<file path="src/rtl/ps2_host_tx.sv">
// PS/2 host-to-device transmitter: request-to-send, 11-bit frame shifted on device clock, ACK check, per-phase timeouts.
// Optional `PS2_TX_GLITCH_FILTER_EN adds a 4-sample stability filter on the synchronised PS/2 clock.
module ps2_host_tx #(
  parameter int unsigned INHIBIT_CYC  = 6000,
  parameter int unsigned START_TO_CYC = 750000,
  parameter int unsigned PKT_TO_CYC   = 100000
) (
  input  logic       clk_i,
  input  logic       rst_n_i,
  input  logic [7:0] tx_data_i,
  input  logic       tx_valid_i,
  output logic       tx_ready_o,
  output logic       tx_busy_o,
  output logic       tx_done_o,
  output logic       tx_err_o,
  output logic [1:0] tx_err_code_o,
  input  logic       ps2_clk_i,
  input  logic       ps2_dat_i,
  output logic       ps2_clk_oe_o,
  output logic       ps2_dat_oe_o
);

  localparam int unsigned MAX_A   = (INHIBIT_CYC > START_TO_CYC) ? INHIBIT_CYC : START_TO_CYC;
  localparam int unsigned MAX_CYC = (MAX_A > PKT_TO_CYC) ? MAX_A : PKT_TO_CYC;
  localparam int          TW      = $clog2(MAX_CYC) + 1;

  localparam logic [TW-1:0] INH_LAST   = TW'(INHIBIT_CYC - 1);
  localparam logic [TW-1:0] START_LAST = TW'(START_TO_CYC - 1);
  localparam logic [TW-1:0] PKT_LAST   = TW'(PKT_TO_CYC - 1);

  typedef enum logic [3:0] {
    S_IDLE,
    S_INHIBIT,
    S_REQ,
    S_WAIT_CLK,
    S_SHIFT,
    S_ACK,
    S_WAIT_IDLE,
    S_DONE,
    S_ERR
  } state_e;

  state_e        state_q, state_d;
  logic [TW-1:0] timer_q, timer_d;
  logic [9:0]    shift_q, shift_d;
  logic [3:0]    bitcnt_q, bitcnt_d;
  logic          dat_bit_q, dat_bit_d;
  logic [1:0]    code_q, code_d;

  logic clk_s1_q, clk_s2_q;
  logic dat_s1_q, dat_s2_q;
  logic clk_prev_q;
  logic clk_lvl;
  logic fe;

  // Idle bus level is high, so synchronisers reset to 1 to avoid a false edge
  always_ff @(posedge clk_i or negedge rst_n_i) begin
    if (!rst_n_i) begin
      clk_s1_q <= 1'b1;
      clk_s2_q <= 1'b1;
      dat_s1_q <= 1'b1;
      dat_s2_q <= 1'b1;
    end else begin
      clk_s1_q <= ps2_clk_i;
      clk_s2_q <= clk_s1_q;
      dat_s1_q <= ps2_dat_i;
      dat_s2_q <= dat_s1_q;
    end
  end

`ifdef PS2_TX_GLITCH_FILTER_EN
  logic       filt_q, filt_d;
  logic [1:0] fcnt_q, fcnt_d;

  // Level follows the input only after four consecutive differing samples
  always_comb begin
    filt_d = filt_q;
    fcnt_d = '0;
    if (clk_s2_q != filt_q) begin
      if (fcnt_q == 2'd3) begin
        filt_d = clk_s2_q;
      end else begin
        fcnt_d = fcnt_q + 2'd1;
      end
    end
  end

  always_ff @(posedge clk_i or negedge rst_n_i) begin
    if (!rst_n_i) begin
      filt_q <= 1'b1;
      fcnt_q <= '0;
    end else begin
      filt_q <= filt_d;
      fcnt_q <= fcnt_d;
    end
  end

  assign clk_lvl = filt_q;
`else
  assign clk_lvl = clk_s2_q;
`endif

  always_ff @(posedge clk_i or negedge rst_n_i) begin
    if (!rst_n_i) begin
      clk_prev_q <= 1'b1;
    end else begin
      clk_prev_q <= clk_lvl;
    end
  end

  assign fe = clk_prev_q & ~clk_lvl;

  always_ff @(posedge clk_i or negedge rst_n_i) begin
    if (!rst_n_i) begin
      state_q   <= S_IDLE;
      timer_q   <= '0;
      shift_q   <= '0;
      bitcnt_q  <= '0;
      dat_bit_q <= 1'b0;
      code_q    <= 2'd0;
    end else begin
      state_q   <= state_d;
      timer_q   <= timer_d;
      shift_q   <= shift_d;
      bitcnt_q  <= bitcnt_d;
      dat_bit_q <= dat_bit_d;
      code_q    <= code_d;
    end
  end

  always_comb begin
    state_d   = state_q;
    timer_d   = timer_q;
    shift_d   = shift_q;
    bitcnt_d  = bitcnt_q;
    dat_bit_d = dat_bit_q;
    code_d    = code_q;
    unique case (state_q)
      S_IDLE: begin
        timer_d = '0;
        if (tx_valid_i) begin
          shift_d = {1'b1, ~^tx_data_i, tx_data_i};
          state_d = S_INHIBIT;
        end
      end
      S_INHIBIT: begin
        if (timer_q == INH_LAST) begin
          timer_d = '0;
          state_d = S_REQ;
        end else begin
          timer_d = timer_q + 1'b1;
        end
      end
      S_REQ: begin
        timer_d = '0;
        state_d = S_WAIT_CLK;
      end
      S_WAIT_CLK: begin
        if (fe) begin
          dat_bit_d = ~shift_q[0];
          shift_d   = {1'b0, shift_q[9:1]};
          bitcnt_d  = 4'd1;
          timer_d   = '0;
          state_d   = S_SHIFT;
        end else if (timer_q == START_LAST) begin
          timer_d = '0;
          code_d  = 2'd1;
          state_d = S_ERR;
        end else begin
          timer_d = timer_q + 1'b1;
        end
      end
      // Packet timer keeps running across SHIFT, ACK and WAIT_IDLE
      S_SHIFT: begin
        timer_d = timer_q + 1'b1;
        if (timer_q == PKT_LAST) begin
          timer_d = '0;
          code_d  = 2'd2;
          state_d = S_ERR;
        end else if (fe) begin
          dat_bit_d = ~shift_q[0];
          shift_d   = {1'b0, shift_q[9:1]};
          bitcnt_d  = bitcnt_q + 4'd1;
          if (bitcnt_q == 4'd9) begin
            state_d = S_ACK;
          end
        end
      end
      S_ACK: begin
        timer_d = timer_q + 1'b1;
        if (timer_q == PKT_LAST) begin
          timer_d = '0;
          code_d  = 2'd2;
          state_d = S_ERR;
        end else if (fe) begin
          if (dat_s2_q) begin
            timer_d = '0;
            code_d  = 2'd3;
            state_d = S_ERR;
          end else begin
            state_d = S_WAIT_IDLE;
          end
        end
      end
      S_WAIT_IDLE: begin
        timer_d = timer_q + 1'b1;
        if (timer_q == PKT_LAST) begin
          timer_d = '0;
          code_d  = 2'd2;
          state_d = S_ERR;
        end else if (clk_lvl && dat_s2_q) begin
          timer_d = '0;
          state_d = S_DONE;
        end
      end
      S_DONE: begin
        timer_d = '0;
        state_d = S_IDLE;
      end
      S_ERR: begin
        timer_d = '0;
        state_d = S_IDLE;
      end
      default: begin
        timer_d = '0;
        state_d = S_IDLE;
      end
    endcase
  end

  always_comb begin
    tx_ready_o    = 1'b0;
    tx_busy_o     = 1'b1;
    tx_done_o     = 1'b0;
    tx_err_o      = 1'b0;
    tx_err_code_o = code_q;
    ps2_clk_oe_o  = 1'b0;
    ps2_dat_oe_o  = 1'b0;
    unique case (state_q)
      S_IDLE: begin
        tx_ready_o = 1'b1;
        tx_busy_o  = 1'b0;
      end
      S_INHIBIT: begin
        ps2_clk_oe_o = 1'b1;
      end
      S_REQ: begin
        ps2_clk_oe_o = 1'b1;
        ps2_dat_oe_o = 1'b1;
      end
      S_WAIT_CLK: begin
        ps2_dat_oe_o = 1'b1;
      end
      S_SHIFT: begin
        ps2_dat_oe_o = dat_bit_q;
      end
      S_DONE: begin
        tx_done_o = 1'b1;
      end
      S_ERR: begin
        tx_err_o = 1'b1;
      end
      default: begin
      end
    endcase
  end

endmodule

</file>
<file path="config.mk">
export PLATFORM = ihp-sg13g2
export DESIGN_NAME = ps2_host_tx
export DESIGN_NICKNAME = d
export VERILOG_FILES = /design/src/rtl/ps2_host_tx.sv
export SDC_FILE = /design/constraint.sdc
export NUM_CORES = 1
export LEC_CHECK = 0
export BUFFER_PORTS_ARGS = -buffer_cell sg13g2_buf_2
export CAP_MARGIN = 40
export CORE_MARGIN = 22
export CORE_UTILIZATION = 54
export CTS_CLUSTER_SIZE = 5
export DETAILED_ROUTE_END_ITERATION = 12
export GPL_ROUTABILITY_DRIVEN = 0
export PLACE_DENSITY = 0.78
export SLEW_MARGIN = 25
export SYNTH_ARGS = -nofsm -noshare
export SYNTH_HDL_FRONTEND = slang
export SYNTH_SLANG_ARGS = --single-unit
export TNS_END_PERCENT = 50
</file>
<file path="constraint.sdc">
create_clock -name clk_i -period 1.4 [get_ports clk_i]
set_clock_uncertainty 0.1 [all_clocks]
set_input_delay 0.28 -clock clk_i [delete_from_list [all_inputs] [get_ports clk_i]]
set_output_delay 0.28 -clock clk_i [all_outputs]
set_load 0.01 [all_outputs]
</file>
==> results of run 1 <==
[cell families (layout without fill, tap and decap cells)]
kind of cell | after synthesis | in the layout | share of synthesized area
AOI/OAI and AO/OA | 43 | 43 | 0.0913
DFF | 47 | 47 | 0.487
and+or+nand+nor | 114 | 114 | 0.216
buffers and inverters | 26 | 136 | 0.0407
muxes | 22 | 22 | 0.0852
xor gates and xnor gates | 26 | 26 | 0.0798
[Yosys cell counts, drive strengths merged]
cell,number,area share
a21o,6,0.016
a21oi,25,0.048
a221oi,3,0.0092
a22oi,2,0.0046
and2,14,0.027
and3,2,0.0054
and4,4,0.013
buf,10,0.022
dfrbpq,47,0.49
inv,16,0.018
mux2,22,0.085
nand2,22,0.034
nand2b,10,0.019
nand3,14,0.027
nand4,6,0.014
nor2,24,0.038
nor2b,3,0.0058
nor3,3,0.0058
nor4,7,0.016
o21ai,7,0.013
or2,2,0.0038
or3,1,0.0027
or4,2,0.0061
xnor2,19,0.058
xor2,7,0.021
[registers in the layout (all words and copies together) (netlist names)]
signal         count
clk_lvl            1
tx_err_code_o      2
dat_s2_q           1
dat_s1_q           1
clk_s1_q           1
shift_q           10
timer_q           21
bitcnt_q           4
state_q            4
clk_prev_q         1
dat_bit_q          1
[layout make-up]
class                           count  area, µm²
Sequential cell                    47       2320
Multi-Input combinational cell    205       2330
Inverter                           16       88.9
Clock buffer                       14        167
Fill cell                         410       2590
Clock inverter                      1       5.44
Timing Repair Buffer              105        945
[metrics by stage]
stage               hold WS (ns)  instance area, µm²  TNS (ns)  utilization  worst slack, ns
floorplan                 0.0836                4740    -0.470            -          -0.0506
global placement          0.0845                5460    -0.400        0.646          -0.0420
detailed placement        0.0845                5460    -0.991        0.646          -0.0659
CTS                       0.0355                5690    -0.619        0.674          -0.0757
global route              0.0138                5860     -3.05        0.693           -0.171
finish                    0.0455                5860    -0.639        0.693          -0.0652
[metal layers]
metal,GRT usage,routed length (µm),part of all wire
Metal5,0,0,0
Metal4,0,152,0.018
Metal3,0.106,3840,0.45
Metal2,0.160,4610,0.54
[final timing paths]
kind / startpoint / end / cells past startpoint
worst min-delay path: ps2_dat_i / dat_s1_q$_DFF_PN1_ / 2
max in group asynchronous: rst_n_i / timer_q[4]$_DFF_PN0_ / 3
worst min register to register: clk_s1_q$_DFF_PN1_ / clk_lvl$_DFF_PN1_ / 0
min in group asynchronous: rst_n_i / shift_q[4]$_DFFE_PN0P_ / 1
worst max register to register: timer_q[17]$_DFF_PN0_ / shift_q[5]$_DFFE_PN0P_ / 7
worst max-delay path: timer_q[17]$_DFF_PN0_ / shift_q[5]$_DFFE_PN0P_ / 7
[power breakdown]
group	switching [mW]	internal (mW)	total (mW)
Clock	0.298	0.278	0.576
Sequential	0.136	2.21	2.35
Combinational	0.761	0.806	1.57
Total	1.19	3.30	4.49
[critical path, delay by kind of cell, from the launching register on]
family | cells | cell delay (ns)
simple gates | 2 | 0.45
mux | 1 | 0.14
flops | 1 | 0.19
buf+inv | 1 | 0.10
compound gates | 3 | 0.38
[repair_timing]
action	4_1_cts	5_1_grt
pin swaps	4	10
hold endpoints to repair	0	0
setup buffers	1	3
resized for setup	8	31
setup endpoints to repair	29	47
==> flow_summary.ini, run 1 <==
[grt]
grt_usage = 0.0649
grt_pass1_wl_mm = 14.0
grt_max_degree = 9
grt_overflow = 0
grt_pass1_vias = 2384
antenna_found_initial = 0

[timing]
tightest_slew_ns = 0.268
drv_slew = 0
period_minus_slack_ns = 1.47
rsz0062_at_grt = true
hold_viol = 0
slew_headroom = 0.893
drv_fanout = 0
setup_viol = 19
period_share = 1.05
setup_ws_ns = -0.0652
fmax_mhz = 683

[worst_hold_path]
hold_path.class = input port to flip-flop

[clock_tree]
cts.sinks = 47
clockRootBuffer = buf_4
path_clk_slew_ns = 0.05
ctsHoldBuffers = 0
insertion_delay_ns = 0.24
cts_max_path_buffers = 2
cts_tree = done
cts_made_buffers = 9
cts_max_level = 3

[final_layout]
final_cells = 388
area_growth_pct = 23.8
nets = 397
final_common_cell = buf_1
diodes = 0
mostFrequentLayoutCells = buf_1, buf_2, dfrbpq_1
drive_gt1_frac = 0.222

[routing]
firstDrtPassIters = 4
ant_nets = 0
vias = 2251
wl_mm = 8.60
drt_iter0_drc = 148
route.detailed.drc = 0
wl_per_cell_um = 22.2
vias_per_cell = 5.80

[critical_path]
start_kind = flip-flop
cp-end-kind = flip-flop
slowest_delay_ns = 0.23
cpMostUsedCell = or4_1
crit_chain = or4_1 > or4_1 > o21ai_1 > a221oi_1 > a21o_1 > buf_8 > mux2_1
crit_arrival_ns = 1.48
critPathMaxFanout = 8
slowest_stage = or4_1
path_class = flip-flop to flip-flop
rrSetupSlack_ns = -0.07
cp_data_required_time_ns = 1.42

[die]
coreArea_mm2 = 0.00845
io_pins = 21
die_h_um = 138
initial_core_util = 0.560
n_tap_cell = 0
dieArea_mm2 = 0.0189
die_x_um = 138
placementRows = 24

[power]
p_leak_nw = 195
finalPower_mw = 4.49
ir_drop_uv = 8830
powerDensity_mw_per_mm2 = 767

[synthesis]
syn_avg_cell_area_um2 = 17.0
synth-warning-count = 1
ys_types = 31
seq_area_frac_synth = 0.487
syn_nets = 291
ys_ff_latch = 47
syn_inst = 278
synth_area_mm2 = 0.00473

[job]
maxCapViolCount = 0

[place]
dp_hpwl_mm = 6.73
port_buffers = 20
dp_cells = 369

[run_status]
outcome = complete, but fails checks
violations = negative setup slack
Note: power is estimated with default switching activity, not from simulation.
==> inputs of run 2 (changes only) <==
--- a/config.mk
+++ b/config.mk
@@ -7,13 +7,14 @@
 export LEC_CHECK = 0
 export BUFFER_PORTS_ARGS = -buffer_cell sg13g2_buf_2
 export CAP_MARGIN = 40
+export CORE_ASPECT_RATIO = 0.75
 export CORE_MARGIN = 22
 export CORE_UTILIZATION = 54
 export CTS_CLUSTER_SIZE = 5
 export DETAILED_ROUTE_END_ITERATION = 12
 export GPL_ROUTABILITY_DRIVEN = 0
 export PLACE_DENSITY = 0.78
-export SLEW_MARGIN = 25
+export REMOVE_ABC_BUFFERS = 1
 export SYNTH_ARGS = -nofsm -noshare
 export SYNTH_HDL_FRONTEND = slang
 export SYNTH_SLANG_ARGS = --single-unit
==> flow_summary.ini, run 2 (synthesis results as in run 1) <==
[grt]
grt_usage = 0.0640
grt_pass1_vias = 2382
antenna_found_initial = 0
grt_max_degree = 9
grt_pass1_wl_mm = 13.9
grt_overflow = 0

[timing]
period_share = 1.05
setup_viol = 18
rsz0062_at_grt = true
tightest_slew_ns = 0.241
drv_fanout = 0
period_minus_slack_ns = 1.47
setup_ws_ns = -0.0693
slew_headroom = 0.904
fin_hold_ws_ns = 0.0538
hold_viol = 0
fmax_mhz = 681
drv_slew = 0
fin_tns_setup_ns = -0.713

[routing]
vias = 2309
vias_per_cell = 6.06
drt_iter0_drc = 151
firstDrtPassIters = 4
ant_nets = 0
wl_per_cell_um = 23.2
wl_mm = 8.82
route.detailed.drc = 0

[clock_tree]
cts_max_path_buffers = 2
cts_tree = done
clockRootBuffer = buf_4
cts.sinks = 47
insertion_delay_ns = 0.24
path_clk_slew_ns = 0.05
cts_max_level = 3
cts_made_buffers = 9
ctsHoldBuffers = 0

[final_layout]
final_common_cell = buf_1
fin_area_mm2 = 0.00578
regMostFlops = timer_q
nets = 395
diodes = 0
post-route-util = 0.677
drive_gt1_frac = 0.192
largest_reg_flops = 21
area_growth_pct = 22.1
reg.largest.list = timer_q (21), shift_q (10)
num-fill-cells = 410
final_cells = 381
mostFrequentLayoutCells = buf_1, dfrbpq_1, buf_2

[critical_path]
r2r-end = shift_q[8]$_DFFE_PN0P_
critPathBufInv = 1
ff2ff_path_depth = 7
cpMostUsedCell = or4_1
rrSetupSlack_ns = -0.07
start_kind = flip-flop
cp_data_required_time_ns = 1.42
cp_top_family = simple AND/OR/NAND/NOR gates
path_class = flip-flop to flip-flop
slowest_delay_ns = 0.24
critPathMaxFanout = 8
r2r-start = timer_q[14]$_DFF_PN0_
crit_start = timer_q[14]$_DFF_PN0_
slowest_stage = or4_1
crit_chain = or4_1 > or4_1 > o21ai_1 > a221oi_1 > a21o_1 > buf_8 > mux2_1
cp-end-kind = flip-flop
crit_arrival_ns = 1.49

[place]
placed_cell_area_mm2 = 0.00543
dp_hpwl_mm = 6.63
dp_cells = 364
port_buffers = 20
dpl_worst_slack_ns = -0.0821

[die]
n_tap_cell = 0
die_x_um = 152
initial_core_util = 0.554
dieArea_mm2 = 0.0190
die_h_um = 125
coreArea_mm2 = 0.00853
placementRows = 21
io_pins = 21

[power]
powerDensity_mw_per_mm2 = 758
p_leak_nw = 206
ir_drop_uv = 7490
finalPower_mw = 4.38

[worst_hold_path]
hold_path.class = input port to flip-flop
hold_depth = 2
min_to = clk_s1_q$_DFF_PN1_
hold_path_startpoint = ps2_clk_i

[run_status]
outcome = complete, but fails checks
violations = negative setup slack

[job]
maxCapViolCount = 0
## run 2: what timing repair did
action,in CTS,in global routing
resized for setup,11,23
setup buffers,5,5
hold endpoints to repair,0,0
endpoints found under the setup margin,27,41
pin swaps,10,18
## run 2: power by group
group	total (mW)	internal (mW)	switching [mW]
logic	1.51	0.755	0.759
registers	2.33	2.21	0.126
clock network	0.529	0.238	0.290
total	4.38	3.20	1.18
## run 2: worst max path at each step
| stage | end | slack, ns | depth (start not counted) |
|---|---|---|---|
| after CTS | tx_err_code_o[1]$_DFFE_PN0P_ | -0.07 | 7 |
| after global routing | tx_err_code_o[1]$_DFFE_PN0P_ | -0.15 | 8 |
| after floorplan | shift_q[0]$_DFFE_PN0P_ | -0.33 | 6 |
| after global placement | tx_err_code_o[0]$_DFFE_PN0P_ | -0.07 | 7 |
| after detailed placement | state_q[1]$_DFFE_PN0P_ | -0.08 | 8 |
| final | shift_q[8]$_DFFE_PN0P_ | -0.07 | 7 |
## run 2: cell type report
class,instances,area [µm²],share of cell area
clock buffers,9,131,0.0226
clock inverters,1,5.44,0.000943
inverters,16,87.1,0.0151
multi-input cells,205,2330,0.404
flip-flops and latches,47,2320,0.401
repair buffers,103,905,0.157
## run 2: routing by layer
| layer | global-route usage | wire length (µm) | vias to the layer above |
|---|---|---|---|
| Metal5 | 0 | 16 | - |
| Metal4 | 0 | 212 | 2 |
| Metal3 | 0.114 | 4140 | 62 |
| Metal2 | 0.146 | 4450 | 1048 |
| Metal1 | - | - | 1197 |
==> inputs of run 3 (changes only) <==
--- a/config.mk
+++ b/config.mk
@@ -13,8 +13,10 @@
 export CTS_CLUSTER_SIZE = 5
 export DETAILED_ROUTE_END_ITERATION = 12
 export GPL_ROUTABILITY_DRIVEN = 0
+export MAX_ROUTING_LAYER = Metal4
 export PLACE_DENSITY = 0.78
 export REMOVE_ABC_BUFFERS = 1
+export SKIP_CTS_REPAIR_TIMING = 1
 export SYNTH_ARGS = -nofsm -noshare
 export SYNTH_HDL_FRONTEND = slang
 export SYNTH_SLANG_ARGS = --single-unit
==> flow_summary.ini, run 3 (synthesis results as in run 1) <==
[critical_path]
r2r-end = tx_err_code_o[1]$_DFFE_PN0P_
critPathMaxFanout = 4
rrSetupSlack_ns = -0.08
start_kind = flip-flop
crit_arrival_ns = 1.49
slowest_delay_ns = 0.22
r2r-start = timer_q[17]$_DFF_PN0_
crit_chain = or4_1 > or4_1 > o21ai_1 > a21o_1 > nand4_1 > buf_2 > mux2_1
path_class = flip-flop to flip-flop
cp-end-kind = flip-flop
slowest_stage = or4_1
cp_data_required_time_ns = 1.41
cpMostUsedCell = or4_1
ff2ff_path_depth = 7

[timing]
fin_tns_setup_ns = -0.723
slew_headroom = 0.901
setup_viol = 15
setup_ws_ns = -0.0759
drv_fanout = 0
period_minus_slack_ns = 1.48
period_share = 1.05
tightest_slew_ns = 0.249
drv_slew = 0
hold_viol = 0
fin_hold_ws_ns = 0.0552
fmax_mhz = 678
rsz0062_at_grt = true

[final_layout]
area_growth_pct = 22.1
post-route-util = 0.676
drive_gt1_frac = 0.207
largest_reg_flops = 21
diodes = 0
mostFrequentLayoutCells = buf_1, dfrbpq_1, buf_2
reg.largest.list = timer_q (21), shift_q (10)
regMostFlops = timer_q
final_common_cell = buf_1
fin_area_mm2 = 0.00577
nets = 395
final_cells = 381

[power]
power_switching_mw = 1.16
powerDensity_mw_per_mm2 = 757
ir_drop_uv = 5450
power_frac_comb = 0.345
p_clk_frac = 0.120
swShare = 0.266
power_frac_seq = 0.535
p_leak_nw = 205
p_int_mw = 3.20
finalPower_mw = 4.37

[die]
coreArea_mm2 = 0.00853
io_pins = 21
initial_core_util = 0.554
die_x_um = 152
die_h_um = 125
placementRows = 21
dieArea_mm2 = 0.0190
n_tap_cell = 0

[routing]
wl_mm = 8.65
firstDrtPassIters = 4
vias_per_cell = 5.98
ant_nets = 0
drt_iter0_drc = 113
wl_per_cell_um = 22.7
route.detailed.drc = 0
vias = 2278

[clock_tree]
cts_made_buffers = 9
path_clk_slew_ns = 0.05
cts_tree = done
insertion_delay_ns = 0.23
cts_max_level = 3
cts.sinks = 47
clockRootBuffer = buf_4
cts_max_path_buffers = 2

[grt]
grt_max_degree = 9
grt_pass1_vias = 2361
grt_pass1_wl_mm = 13.6
antenna_found_initial = 0
grt_overflow = 0
grt_usage = 0.0873

[run_status]
outcome = complete, but fails checks
violations = negative setup slack

[place]
placed_cell_area_mm2 = 0.00543
dpl_worst_slack_ns = -0.0821
dp_hpwl_mm = 6.63
port_buffers = 20
dp_cells = 364

[worst_hold_path]
hold_path.class = input port to flip-flop
hold_path_startpoint = ps2_clk_i
hold_depth = 2
min_to = clk_s1_q$_DFF_PN1_

[job]
maxCapViolCount = 0
-- run 3: power by group through the flow --
| stage | Clock, mW | Sequential (mW) | Combinational [mW] |
|---|---|---|---|
| floorplan | 0 | 2.34 | 0.838 |
| global placement | 0 | 2.35 | 1.40 |
| detailed placement | 0 | 2.35 | 1.43 |
| CTS | 0.538 | 2.33 | 1.44 |
| global route | 0.597 | 2.36 | 1.63 |
| finish | 0.525 | 2.34 | 1.51 |
-- run 3: layout make-up --
type                    instances  area, µm²
repair buffers                103        885
inverters                      16       88.9
clock buffers                   9        131
fillers                       415       2760
clock inverters                 1       5.44
multi-input cells             205       2340
flip-flops and latches         47       2320
-- run 3: worst max-delay path: cells and delay by family, from the launching register on --
family / cells / cell delay [ns]
muxes: 1 / 0.15
DFF: 1 / 0.19
and+or+nand+nor: 3 / 0.56
buffers and inverters: 1 / 0.13
AOI/OAI and AO/OA: 2 / 0.22
-- run 3: worst max path at each step --
stage                                start                           end  slack (ns)  depth (start not counted)
global route          timer_q[1]$_DFF_PN0_  tx_err_code_o[1]$_DFFE_PN0P_       -0.14                          7
global placement     timer_q[12]$_DFF_PN0_  tx_err_code_o[0]$_DFFE_PN0P_       -0.07                          7
finish               timer_q[17]$_DFF_PN0_  tx_err_code_o[1]$_DFFE_PN0P_       -0.08                          7
floorplan           state_q[2]$_DFFE_PN0P_        shift_q[0]$_DFFE_PN0P_       -0.33                          6
detailed placement    timer_q[3]$_DFF_PN0_        state_q[1]$_DFFE_PN0P_       -0.08                          8
CTS                   timer_q[3]$_DFF_PN0_  tx_err_code_o[1]$_DFFE_PN0P_        -0.1                          7
-- run 3: per-layer routing --
metal,routed length [µm],GRT usage
Metal5,0,-
Metal4,230,0
Metal3,4170,0.112
Metal2,4260,0.141
